$ cat src/rtl/fetch_if.sv
// Bus between the fetch stage and its neighbours: instruction ROM, IF/ID
// register, hazard unit, redirect source and halt/go control.
interface fetch_if #(
  parameter int IMEM_AW = 10
);
  logic               stall;
  logic               redirect_en;
  logic [31:0]        redirect_pc;
  logic               halt;
  logic               go;
  logic [IMEM_AW-1:0] imem_addr;
  logic [31:0]        imem_data;
  logic [31:0]        ins_out;
  logic [31:0]        pc_out;
  logic [31:0]        pc_plus4_out;
  logic               status_out;
  logic               halted;
  logic [31:0]        fetch_count;

  modport master (
    input  stall, redirect_en, redirect_pc, halt, go, imem_data,
    output imem_addr, ins_out, pc_out, pc_plus4_out, status_out, halted,
           fetch_count
  );

  modport slave (
    output stall, redirect_en, redirect_pc, halt, go, imem_data,
    input  imem_addr, ins_out, pc_out, pc_plus4_out, status_out, halted,
           fetch_count
  );
endinterface

$ cat src/rtl/fetch_stage.sv
// Instruction-fetch stage: PC register with next-PC selection, halt/run
// state machine and a counter of valid fetches accepted by IF/ID.
//
//   state  | meaning
//   RUN    | fetching; PC advances, redirects or holds on stall
//   HALTED | syscall halt seen; PC frozen until go
module fetch_stage #(
  parameter int          IMEM_AW  = 10,
  parameter logic [31:0] RESET_PC = 32'h0000_0000
) (
  input logic      clk,
  input logic      rst,
  fetch_if.master  bus
);

  typedef enum logic {
    RUN    = 1'b0,
    HALTED = 1'b1
  } state_t;

  state_t      state;
  logic [31:0] pc;
  logic [31:0] pc_plus4;
  logic [31:0] fetch_count;
  logic        status;

  assign pc_plus4 = pc + 32'd4;
  assign status   = (state == RUN) & ~bus.halt & ~bus.redirect_en & ~rst;

  assign bus.imem_addr    = pc[IMEM_AW+1:2];
  assign bus.ins_out      = bus.imem_data;
  assign bus.pc_out       = pc;
  assign bus.pc_plus4_out = pc_plus4;
  assign bus.status_out   = status;
  assign bus.halted       = (state == HALTED);
  assign bus.fetch_count  = fetch_count;

  always_ff @(posedge clk) begin
    if (rst) begin
      state       <= RUN;
      pc          <= RESET_PC;
      fetch_count <= 32'd0;
    end else begin
      // halt wins over go, so a simultaneous pair lands in HALTED
      if (bus.halt)
        state <= HALTED;
      else if (state == HALTED && bus.go)
        state <= RUN;

      if (bus.halt || state == HALTED)
        pc <= pc;
      else if (bus.redirect_en)
        pc <= bus.redirect_pc & 32'hFFFF_FFFC;
      else if (!bus.stall)
        pc <= pc_plus4;

      if (status && !bus.stall)
        fetch_count <= fetch_count + 32'd1;
    end
  end

endmodule
$ cat src/flat_wrapper.sv
// flat-port wrapper written by rule: the top's interface ports become plain ports
module fetch_stage_flat 
#(
  parameter int          IMEM_AW  = 10,
  parameter logic [31:0] RESET_PC = 32'h0000_0000
)
  (clk, rst, bus_stall, bus_redirect_en, bus_redirect_pc, bus_halt, bus_go, bus_imem_data, bus_imem_addr, bus_ins_out, bus_pc_out, bus_pc_plus4_out, bus_status_out, bus_halted, bus_fetch_count);
  fetch_if #(.IMEM_AW(IMEM_AW)) bus_i ();
  input logic clk;
  input logic rst;
  input wire logic [$bits(bus_i.stall)-1:0] bus_stall;
  input wire logic [$bits(bus_i.redirect_en)-1:0] bus_redirect_en;
  input wire logic [$bits(bus_i.redirect_pc)-1:0] bus_redirect_pc;
  input wire logic [$bits(bus_i.halt)-1:0] bus_halt;
  input wire logic [$bits(bus_i.go)-1:0] bus_go;
  input wire logic [$bits(bus_i.imem_data)-1:0] bus_imem_data;
  output wire logic [$bits(bus_i.imem_addr)-1:0] bus_imem_addr;
  output wire logic [$bits(bus_i.ins_out)-1:0] bus_ins_out;
  output wire logic [$bits(bus_i.pc_out)-1:0] bus_pc_out;
  output wire logic [$bits(bus_i.pc_plus4_out)-1:0] bus_pc_plus4_out;
  output wire logic [$bits(bus_i.status_out)-1:0] bus_status_out;
  output wire logic [$bits(bus_i.halted)-1:0] bus_halted;
  output wire logic [$bits(bus_i.fetch_count)-1:0] bus_fetch_count;
  assign bus_i.stall = bus_stall;
  assign bus_i.redirect_en = bus_redirect_en;
  assign bus_i.redirect_pc = bus_redirect_pc;
  assign bus_i.halt = bus_halt;
  assign bus_i.go = bus_go;
  assign bus_i.imem_data = bus_imem_data;
  assign bus_imem_addr = bus_i.imem_addr;
  assign bus_ins_out = bus_i.ins_out;
  assign bus_pc_out = bus_i.pc_out;
  assign bus_pc_plus4_out = bus_i.pc_plus4_out;
  assign bus_status_out = bus_i.status_out;
  assign bus_halted = bus_i.halted;
  assign bus_fetch_count = bus_i.fetch_count;
  fetch_stage #(.IMEM_AW(IMEM_AW), .RESET_PC(RESET_PC)) u_core (.clk(clk), .rst(rst), .bus(bus_i));
endmodule
$ cat config.mk
export PLATFORM = ihp-sg13g2
export DESIGN_NAME = fetch_stage_flat
export DESIGN_NICKNAME = d
export VERILOG_FILES = /design/src/rtl/fetch_if.sv /design/src/rtl/fetch_stage.sv /design/src/flat_wrapper.sv
export SDC_FILE = /design/constraint.sdc
export NUM_CORES = 1
export LEC_CHECK = 0
export ABC_AREA = 0
export BUFFER_PORTS_ARGS = -buffer_cell sg13g2_buf_4
export CORE_ASPECT_RATIO = 1.25
export CORE_UTILIZATION = 45
export DETAILED_ROUTE_END_ITERATION = 8
export GPL_ROUTABILITY_DRIVEN = 0
export PLACE_DENSITY = 0.75
export SETUP_SLACK_MARGIN = 0.05
export SYNTH_ARGS = -nofsm -noshare
export SYNTH_HDL_FRONTEND = slang
export SYNTH_SLANG_ARGS = --single-unit
$ cat constraint.sdc
create_clock -name clk -period 1.4 [get_ports clk]
set_input_delay 0.14 -clock clk [delete_from_list [all_inputs] [get_ports clk]]
set_output_delay 0.14 -clock clk [all_outputs]
set_load 0.01 [all_outputs]
==> flow_summary_export.csv, run 1 <==
group,metric,value,unit
floorplanning,start_util,0.458,
timing,worst_pin_slew,0.314,ns
logic_synthesis,synth_area_leaders,"dfrbpq_1 39%, buf_1 7.7%, nor2_1 5.2%",
setup_path,crit_start,"u_core.bus.pc_out[2]",
finish,n_antenna_cell,0,
drt,drcViolationCount,0,
worst_hold_path,hold_path.class,"in -> reg",
clock_tree,insertion_delay,0.30,ns
setup_path,r2r_cells,9,
drt,wl_per_cell,25.6,um
timing,fin_crit_sh,1.16,
pwr,switchingPower,0.00101,W
grt,grtUsageTotal,0.101,
finish,syn_to_final_growth,49.9,%
finish,drive_gt1_frac,0.266,
outcome,status,"complete, but fails checks",
pwr,pwr-share-seq,0.451,
logic_synthesis,synth.avg_cell_area,14.3,um2
setup_path,worstPathMaxFanout,8,
setup_path,critPathLaunchType,"flip-flop",
setup_path,rr_endpoint,"u_core.bus.pc_out[16]",
clock_tree,cts_root_buffer,"buf_8",
finish,design_area,12000,um2
drt,wirelength,21500,um
setup_path,arrival,1.48,ns
drt,dr.pass1.iters,4,
timing,relSlewSlack,0.875,
timing,drv_slew,0,
setup_path,worstReg2RegStart,"u_core.bus.pc_out[2]",
pwr,intPower,0.00459,W
pwr,p_sw_frac,0.181,
drt,viasPerCell,5.65,
logic_synthesis,seq_area_frac_synth,0.386,
setup_path,crit_top_cell,"nand4_1",
floorplanning,fp.coreArea,17500,um2
logic_synthesis,synth_top_area_cell,"dfrbpq_1",
timing,fin_hold_ws,0.0266,ns
timing,rsz0062_at_grt,"true",
floorplanning,die_area,28400,um2
timing,layout_min_cycle_time,1.62,ns
clock_tree,htree_num_levels,4,
run,max-cap-violations,0,
finish,finalNetCount,896,
drt,ant_nets,0,
clock_tree,cts.sinks,63,
floorplanning,well_tap_count,0,
grt,grt_max_degree,17,
setup_path,r2r_slack,0,ns
place,placed_area,10500,um2
logic_synthesis,syn-cell-area,8000,um2
pwr,clock_power_share,0.451,
setup_path,worstPathCellList,"nand4_1 > buf_2 > nor4_2 > buf_8 > buf_16 > nand4_1 > xnor2_1 > buf_4",
floorplanning,num_io_pins,210,
grt,grt_pass1_vias,4742,
timing,drv_fanout,1,
logic_synthesis,synth_top_cell_area_share,0.386,
setup_path,path_class,"reg -> out",
drt,vias,4739,
clock_tree,cts_tree,"done",
logic_synthesis,synth.distinct_cells,33,
clock_tree,cts_buffer_depth,2,
worst_hold_path,min_from,"bus_halt",
setup_path,slowest_stage,"dfrbpq_2",
drt,drtIter0Drc,266,
logic_synthesis,synth_common_cells,"85 x buf_1, 63 x dfrbpq_1, 57 x nor2_1",
floorplanning,rows,39,
timing,setup_viol,22,
logic_synthesis,yosysWarningCount,1,
pwr,cellLeakagePower,454,nW
finish,n_fill_cell,795,
timing,fin_worst_skew,0.00817,ns
grt,overflow,0,
worst_hold_path,worstHoldPathCells,3,
pwr,power_density,468,nW/um2
logic_synthesis,postSynthCellCount,559,
pwr,power_frac_comb,0.097,
grt,grt_antenna_before_repair,0,
logic_synthesis,yosysMostFrequentCell,"buf_1",
clock_tree,path_clk_slew,0.03,ns
floorplanning,dieWidth,154,um
setup_path,endpoint_kind,"output port",
timing,hold_viol,0,
worst_hold_path,min_to,"u_core.bus.halted",
place,dp_hpwl,16600,um
timing,fmax,618,MHz
setup_path,crit_required,1.26,ns
setup_path,critPathMaxStageDelay,0.18,ns
timing,worst_slack,-0.218,ns
place,port_buffers,139,
pwr,worst_ir_drop_vdd,11.4,mV
logic_synthesis,ys_ff_latch,63,
logic_synthesis,synth_ff_type,"dfrbpq_1",
clock_tree,cts_buffers,17,
outcome,violations,"max-fanout violations, negative setup slack",
floorplanning,die-height,184,um
grt,grt_pass1_wl,32700,um
==> through the flow <==
step                std cells  TNS, ns  setup WS (ns)  power (W)  utilization
finish                    839    -3.23         -0.218    0.00561        0.686
global route              839    -5.96         -0.326    0.00578        0.686
CTS                       819    -3.02         -0.222    0.00561        0.670
detailed placement        759  -0.0808        -0.0588    0.00307        0.602
global placement          759        0         0.0197    0.00306        0.602
floorplan                 624        0         0.0642    0.00283            -
==> worst max-delay path: cells and delay by family, from the launching register on <==
kind	cells	cell delay, ns
and+or+nand+nor	3	0.41
xor gates and xnor gates	1	0.14
DFF	1	0.18
buffers and inverters	4	0.44
==> sequential cells by signal, summed over array words and instances (netlist names) <==
register and cells:
u_core.bus.fetch_count 32, u_core.bus.pc_out 30, u_core.bus.halted 1
==> repair_timing <==
action,4_1_cts,5_1_grt
endpoints found under the hold margin,1,0
hold buffers,1,0
setup endpoints to repair,40,69
gates resized for setup,23,34
pin swaps,18,29
setup buffers,28,23
==> worst max-delay path by stage <==
stage                                 to  slack (ns)  depth (start not counted)
3_5_place_dp   u_core.bus.fetch_count[7]       -0.06                          8
5_1_grt             bus_pc_plus4_out[22]       -0.33                          8
2_1_floorplan      u_core.bus.pc_out[22]        0.06                          8
6_report            bus_pc_plus4_out[25]       -0.22                          8
4_1_cts             bus_pc_plus4_out[22]       -0.22                          8
3_3_place_gp       u_core.bus.pc_out[22]        0.02                          7
==> power by group through the flow <==
stage	registers (W)	clock network, W	logic (W)
after floorplan	0.00256	0	0.000266
after global placement	0.00255	0	0.000509
after detailed placement	0.00255	0	0.000522
after CTS	0.00253	0.00256	0.000529
after global routing	0.00253	0.00265	0.000591
final	0.00253	0.00253	0.000544
==> kinds of logic (layout without fill, tap and decap cells) <==
family | count (synthesis) | count (layout) | synth area share
AOI/OAI and AO/OA | 89 | 89 | 0.111
xor gates and xnor gates | 53 | 53 | 0.0962
buffers and inverters | 107 | 322 | 0.102
DFF | 63 | 63 | 0.386
muxes | 13 | 13 | 0.0295
other | 2 | 67 | 0.00181
and+or+nand+nor | 232 | 232 | 0.274
==> area by class of cell <==
cell class,instances,area [um2],area share
Inverter,10,54.4,0.00454
Multi-Input combinational cell,387,4200,0.351
Sequential cell,63,3100,0.258
Clock buffer,31,851,0.0710
Tie cell,67,486,0.0406
Clock inverter,1,5.44,0.000454
Timing Repair Buffer,280,3290,0.275
==> per-layer routing <==
| layer | part of all wire | routed length [um] | GRT usage |
|---|---|---|---|
| Metal2 | 0.54 | 11700 | 0.261 |
| Metal3 | 0.42 | 8930 | 0.149 |
| Metal4 | 0.041 | 883 | 0.00774 |
| Metal5 | 0 | 0 | 0 |
==> placed cells by master (no fill, tap or decap), types with 6 or more instances in the layout <==
cell,count
mux2_1,13
buf_16,17
nand2_1,28
nor3_1,12
xnor2_1,27
dfrbpq_1,57
or3_1,6
buf_2,17
xor2_1,26
a21oi_1,30
buf_8,9
and4_1,6
buf_1,122
nor2_1,54
inv_1,11
a21o_1,13
buf_4,145
a22oi_1,10
tiehi,63
nand3_1,34
and3_1,11
dfrbpq_2,6
and2_1,11
nand4_1,20
o21ai_1,28
nor2b_1,6
nand3b_1,7
No activity file was read; power rests on OpenSTA's default activity.
==> run 2, diff against run 1 <==
--- a/config.mk
+++ b/config.mk
@@ -8,6 +8,7 @@
 export ABC_AREA = 0
 export BUFFER_PORTS_ARGS = -buffer_cell sg13g2_buf_4
 export CORE_ASPECT_RATIO = 1.25
+export CORE_MARGIN = 20
 export CORE_UTILIZATION = 45
 export DETAILED_ROUTE_END_ITERATION = 8
 export GPL_ROUTABILITY_DRIVEN = 0
==> run 2 against run 1 <==
Net effect:
- the flow still finishes with violations (max-fanout violations, negative setup slack)
- count of clock-buffer cells in the layout fell by 1
- combinational power fell by 4%
- fmax fell by 2.2%
- die area rose by 6.0%
- largest cell class unchanged
==> flow_summary_export.csv, run 2 (synthesized netlist as in run 1, its figures left out) <==
group,metric,value,unit
setup_path,path_class,"reg -> out",
grt,grt_pass1_wl,32100,um
timing,worst_pin_slew,0.327,ns
finish,syn_to_final_growth,49.1,%
drt,dr.pass1.iters,4,
finish,layoutNonFillerInstCount,838,
finish,drive_gt1_frac,0.260,
grt,grt_max_degree,17,
finish,largest_register_ffs,32,
floorplanning,die_area,30100,um2
clock_tree,path_clk_slew,0.03,ns
run,max-cap-violations,0,
setup_path,endpoint_kind,"output port",
outcome,violations,"max-fanout violations, negative setup slack",
timing,drv_fanout,1,
floorplanning,die-height,189,um
floorplanning,rows,38,
setup_path,critPathLaunchType,"flip-flop",
timing,relSlewSlack,0.870,
setup_path,crit_required,1.26,ns
timing,fmax,604,MHz
grt,grt_pass1_vias,4671,
pwr,cellLeakagePower,423,nW
drt,dr_wl_metal4,744,um
clock_tree,cts.sinks,63,
clock_tree,cts_root_buffer,"buf_8",
clock_tree,htree_num_levels,4,
finish,n_antenna_cell,0,
clock_tree,cts_tree,"done",
timing,drv_slew,0,
place,dp_hpwl,16200,um
timing,fin_worst_skew,0.00689,ns
timing,layout_min_cycle_time,1.65,ns
pwr,power_density,465,nW/um2
drt,vias,4721,
place,place_inst,757,
setup_path,worstReg2RegStart,"u_core.bus.pc_out[4]",
drt,ant_nets,0,
place,port_buffers,139,
floorplanning,well_tap_count,0,
clock_tree,insertion_delay,0.29,ns
timing,worst_slack,-0.255,ns
grt,grtUsageTotal,0.0938,
worst_hold_path,min_from,"bus_halt",
grt,overflow,0,
setup_path,arrival,1.51,ns
drt,top_layer,"Metal5",
setup_path,crit_start,"u_core.bus.pc_out[12]",
timing,setup_viol,24,
drt,wirelength,20900,um
grt,grt_antenna_before_repair,0,
floorplanning,dieWidth,159,um
clock_tree,cts_buffers,17,
drt,drcViolationCount,0,
drt,wl_metal3,9020,um
floorplanning,num_io_pins,210,
finish,final_common_cell,"buf_4",
timing,fin_crit_sh,1.18,
pwr,totalPowerFinal,0.00555,W
clock_tree,cts_buffer_depth,2,
setup_path,worstPathMaxFanout,2,
timing,fin_tns_setup,-3.51,ns
floorplanning,fp.coreArea,17100,um2
worst_hold_path,hold_path.class,"in -> reg",
timing,rsz0062_at_grt,"true",
drt,viasPerCell,5.63,
finish,final_cell_mix,"144 x buf_4, 120 x buf_1, 63 x tiehi, 56 x dfrbpq_1, 55 x nor2_1",
drt,drtIter0Drc,355,
finish,postLayoutCoreUtil,0.697,
drt,wl_metal2,11100,um
pwr,worst_ir_drop_vdd,8.88,mV
outcome,status,"complete, but fails checks",
floorplanning,start_util,0.468,
finish,finalNetCount,896,
drt,wl_per_cell,25.0,um
timing,hold_viol,0,
finish,regMostFlops,"u_core.bus.fetch_count",
finish,n_fill_cell,814,
[run 2: power by group]
| part | internal, W | switching [W] |
|---|---|---|
| logic | 0.000257 | 0.000267 |
| clock network | 0.00181 | 0.000680 |
| registers | 0.00250 | 0.0000262 |
| total | 0.00457 | 0.000974 |
[run 2: layer usage]
layer   track usage  vias up
Metal1            -     2407
Metal4      0.00407        6
Metal3        0.140      185
Metal5            0        -
Metal2        0.244     2123
[run 2: what timing repair did]
item / CTS / global route
endpoints found under the hold margin: 0 / 0
hold buffers: 0 / 0
pin swaps: 18 / 32
setup endpoints to repair: 35 / 67
setup buffers: 42 / 25
resized for setup: 25 / 29
[run 2: final cells by class]
class | count | area [um2] | share of cell area
Tie cell | 67 | 486 | 0.0408
Multi-Input combinational cell | 387 | 4180 | 0.350
Clock buffer | 30 | 844 | 0.0707
Sequential cell | 63 | 3100 | 0.260
Clock inverter | 1 | 5.44 | 0.000456
Timing Repair Buffer | 280 | 3260 | 0.273
Inverter | 10 | 54.4 | 0.00456
[run 2: worst max-delay path, stage by stage (launching register included)]
cell and delay, ns:
dfrbpq_1 0.18, buf_2 0.08, and4_1 0.20, and4_1 0.18, nand4_1 0.15, nor2_1 0.10
xor2_1 0.19, buf_4 0.14
[run 2: worst paths after layout]
kind              slack [ns]                         end  cells after the start
hold / removal          0.03           u_core.bus.halted                      3
hold reg to reg         0.35  u_core.bus.fetch_count[22]                      2
setup reg to reg       -0.07       u_core.bus.pc_out[25]                     10
setup / recovery       -0.25        bus_pc_plus4_out[31]                      7
[run 2: through the flow]
stage / setup slack [ns] / hold WS (ns) / cell area (um2)
finish: -0.255 / 0.0286 / 11900
global route: -0.362 / 0.0212 / 11900
CTS: -0.257 / 0.0144 / 11700
detailed placement: -0.00441 / 0.280 / 10400
global placement: 0.0220 / 0.280 / 10400
floorplan: 0.0642 / 0.235 / 8490
==> run 3, diff against run 2 <==
--- a/config.mk
+++ b/config.mk
@@ -9,11 +9,11 @@
 export BUFFER_PORTS_ARGS = -buffer_cell sg13g2_buf_4
 export CORE_ASPECT_RATIO = 1.25
 export CORE_MARGIN = 20
-export CORE_UTILIZATION = 45
+export CORE_UTILIZATION = 46
 export DETAILED_ROUTE_END_ITERATION = 8
 export GPL_ROUTABILITY_DRIVEN = 0
-export PLACE_DENSITY = 0.75
-export SETUP_SLACK_MARGIN = 0.05
+export PLACE_DENSITY = 0.79
+export SETUP_SLACK_MARGIN = 0.5
 export SYNTH_ARGS = -nofsm -noshare
 export SYNTH_HDL_FRONTEND = slang
 export SYNTH_SLANG_ARGS = --single-unit
==> run 3 against run 2 <==
Net effect:
- the flow still finishes with violations (max-fanout violations, negative setup slack)
- fmax is 3.3% lower
- total power up 1.6%
- register-to-register slack got worse by 0.21 ns
- clock skew rose by 0.0014 ns
- largest cell class unchanged
==> flow_summary_export.csv, run 3 (synthesized netlist as in run 1, its figures left out) <==
group,metric,value,unit
setup_path,path_class,"reg -> out",
timing,fin_crit_sh,1.22,
clock_tree,cts_buffer_depth,2,
timing,drv_slew,0,
finish,n_fill_cell,642,
timing,fin_worst_skew,0.00826,ns
grt,metal2_usage,0.260,
setup_path,crit_end,"bus_pc_plus4_out[18]",
timing,layout_min_cycle_time,1.71,ns
drt,drtIter0Drc,463,
setup_path,crit_required,1.26,ns
timing,worst_pin_slew,0.309,ns
floorplanning,start_util,0.474,
grt,overflow,0,
finish,layoutNonFillerInstCount,874,
floorplanning,well_tap_count,0,
worst_hold_path,hold_path.class,"in -> reg",
finish,drive_gt1_frac,0.363,
setup_path,rr_endpoint,"u_core.bus.pc_out[29]",
grt,grtUsageTotal,0.0996,
grt,grtUsagemetal4,0.00119,
clock_tree,htree_num_levels,4,
floorplanning,num_io_pins,210,
timing,relSlewSlack,0.877,
run,max-cap-violations,0,
grt,metal3_usage,0.147,
floorplanning,rows,38,
setup_path,r2r_slack,-0.28,ns
drt,wl_per_cell,29.1,um
setup_path,arrival,1.57,ns
place,dp_hpwl,16700,um
drt,wirelength,25400,um
finish,largest_register_ffs,32,
pwr,totalPowerFinal,0.00563,W
finish,final_cell_mix,"141 x buf_4, 95 x buf_1, 63 x tiehi, 51 x buf_2, 50 x nor2_1",
setup_path,crit_top_cell,"buf_1",
floorplanning,die-height,187,um
outcome,violations,"max-fanout violations, negative setup slack",
clock_tree,cts.sinks,63,
outcome,status,"complete, but fails checks",
floorplanning,die_area,29600,um2
grt,grt_pass1_wl,33500,um
place,place_inst,753,
finish,finalNetCount,935,
timing,rsz0062_at_grt,"true",
clock_tree,cts_root_buffer,"buf_8",
timing,worst_slack,-0.311,ns
finish,final_common_cell,"buf_4",
finish,n_antenna_cell,0,
place,port_buffers,139,
timing,hold_viol,0,
clock_tree,cts_buffers,17,
setup_path,slowest_stage,"nand4_1",
floorplanning,fp.coreArea,16900,um2
pwr,power_density,432,nW/um2
setup_path,worstPathMaxFanout,4,
clock_tree,path_clk_slew,0.03,ns
timing,drv_fanout,1,
clock_tree,insertion_delay,0.29,ns
finish,regMostFlops,"u_core.bus.fetch_count",
floorplanning,dieWidth,158,um
setup_path,crit_start,"u_core.bus.pc_out[5]",
drt,drcViolationCount,0,
pwr,worst_ir_drop_vdd,7.52,mV
finish,syn_to_final_growth,62.9,%
timing,fmax,585,MHz
grt,grt_pass1_vias,4716,
timing,setup_viol,40,
setup_path,critPathMaxStageDelay,0.19,ns
drt,dr.pass1.iters,5,
setup_path,worstReg2RegStart,"u_core.bus.pc_out[5]",
setup_path,endpoint_kind,"output port",
grt,grt_antenna_before_repair,0,
clock_tree,cts_tree,"done",
setup_path,critPathLaunchType,"flip-flop",
drt,vias,5215,
setup_path,worstPathCellList,"nand4_1 > buf_1 > nor4_2 > buf_2 > buf_1 > nor2b_2 > nand2_2 > xnor2_1 > buf_4",
grt,grt_max_degree,17,
drt,ant_nets,0,
pwr,cellLeakagePower,387,nW
setup_path,r2r_cells,13,
drt,viasPerCell,5.97,
grt,top_usage_layer,"Metal2",
## run 3: cell types whose count changed in the layout (fill, tap and decap cells not counted), moves of 5 or more
| cell | previous run | this run |
|---|---|---|
| a21oi_1 | 32 | 27 |
| a21oi_2 | 3 | 8 |
| buf_1 | 120 | 95 |
| buf_16 | 16 | 22 |
| buf_2 | 20 | 51 |
| buf_8 | 10 | 37 |
| dfrbpq_1 | 56 | 42 |
| dfrbpq_2 | 7 | 21 |
| nor2_1 | 55 | 50 |
| nor2_2 | 2 | 7 |
## run 3: layer usage
| metal | share of wire | wire length, um |
|---|---|---|
| Metal2 | 0.51 | 13000 |
| Metal5 | 0.00059 | 15 |
| Metal3 | 0.40 | 10200 |
| Metal4 | 0.088 | 2240 |
## run 3: worst min-delay path by stage
stage	startpoint	to	slack (ns)	cells after the start
final	rst	u_core.bus.halted	0.03	2
after global routing	bus_halt	u_core.bus.halted	0.01	3
after CTS	bus_halt	u_core.bus.halted	0.006	3
after detailed placement	bus_imem_data[12]	bus_ins_out[12]	0.28	0
after global placement	bus_imem_data[12]	bus_ins_out[12]	0.28	0
after floorplan	bus_halt	u_core.bus.halted	0.23	2
## run 3: report_power, final
part	internal (W)	switching, W
combinational	0.000308	0.000299
clock	0.00179	0.000696
sequential	0.00251	0.0000345
total	0.00460	0.00103
## run 3: critical path, delay by kind of cell (launching register included)
kind	cells	cell delay, ns
XOR/XNOR	1	0.09
buffers and inverters	4	0.47
AND/OR/NAND/NOR	4	0.54
flip-flops	1	0.18
## run 3: timing repair
action | in CTS | in global routing
endpoints found under the setup margin | 117 | 124
setup buffers | 59 | 34
resized for setup | 95 | 72
hold buffers | 0 | 0
pin swaps | 48 | 38
## run 3: metrics by stage
stage | hold WS, ns | util | worst slack [ns] | cell area, um2 | setup TNS, ns
after floorplan | 0.235 | - | 0.111 | 8820 | 0
after global placement | 0.280 | 0.622 | -0.0528 | 10500 | -0.232
after detailed placement | 0.280 | 0.622 | -0.0898 | 10500 | -0.570
after CTS | 0.00627 | 0.727 | -0.242 | 12300 | -4.29
after global routing | 0.0146 | 0.772 | -0.422 | 13000 | -10.92
final | 0.0298 | 0.772 | -0.311 | 13000 | -7.12
## run 3: area by class of cell
type | instances | area (um2) | share of cell area
Inverter | 10 | 56.2 | 0.00432
Multi-Input combinational cell | 387 | 4290 | 0.329
Clock buffer | 27 | 822 | 0.0631
Clock inverter | 1 | 5.44 | 0.000418
Sequential cell | 63 | 3120 | 0.240
Timing Repair Buffer | 319 | 4250 | 0.326
Tie cell | 67 | 486 | 0.0373
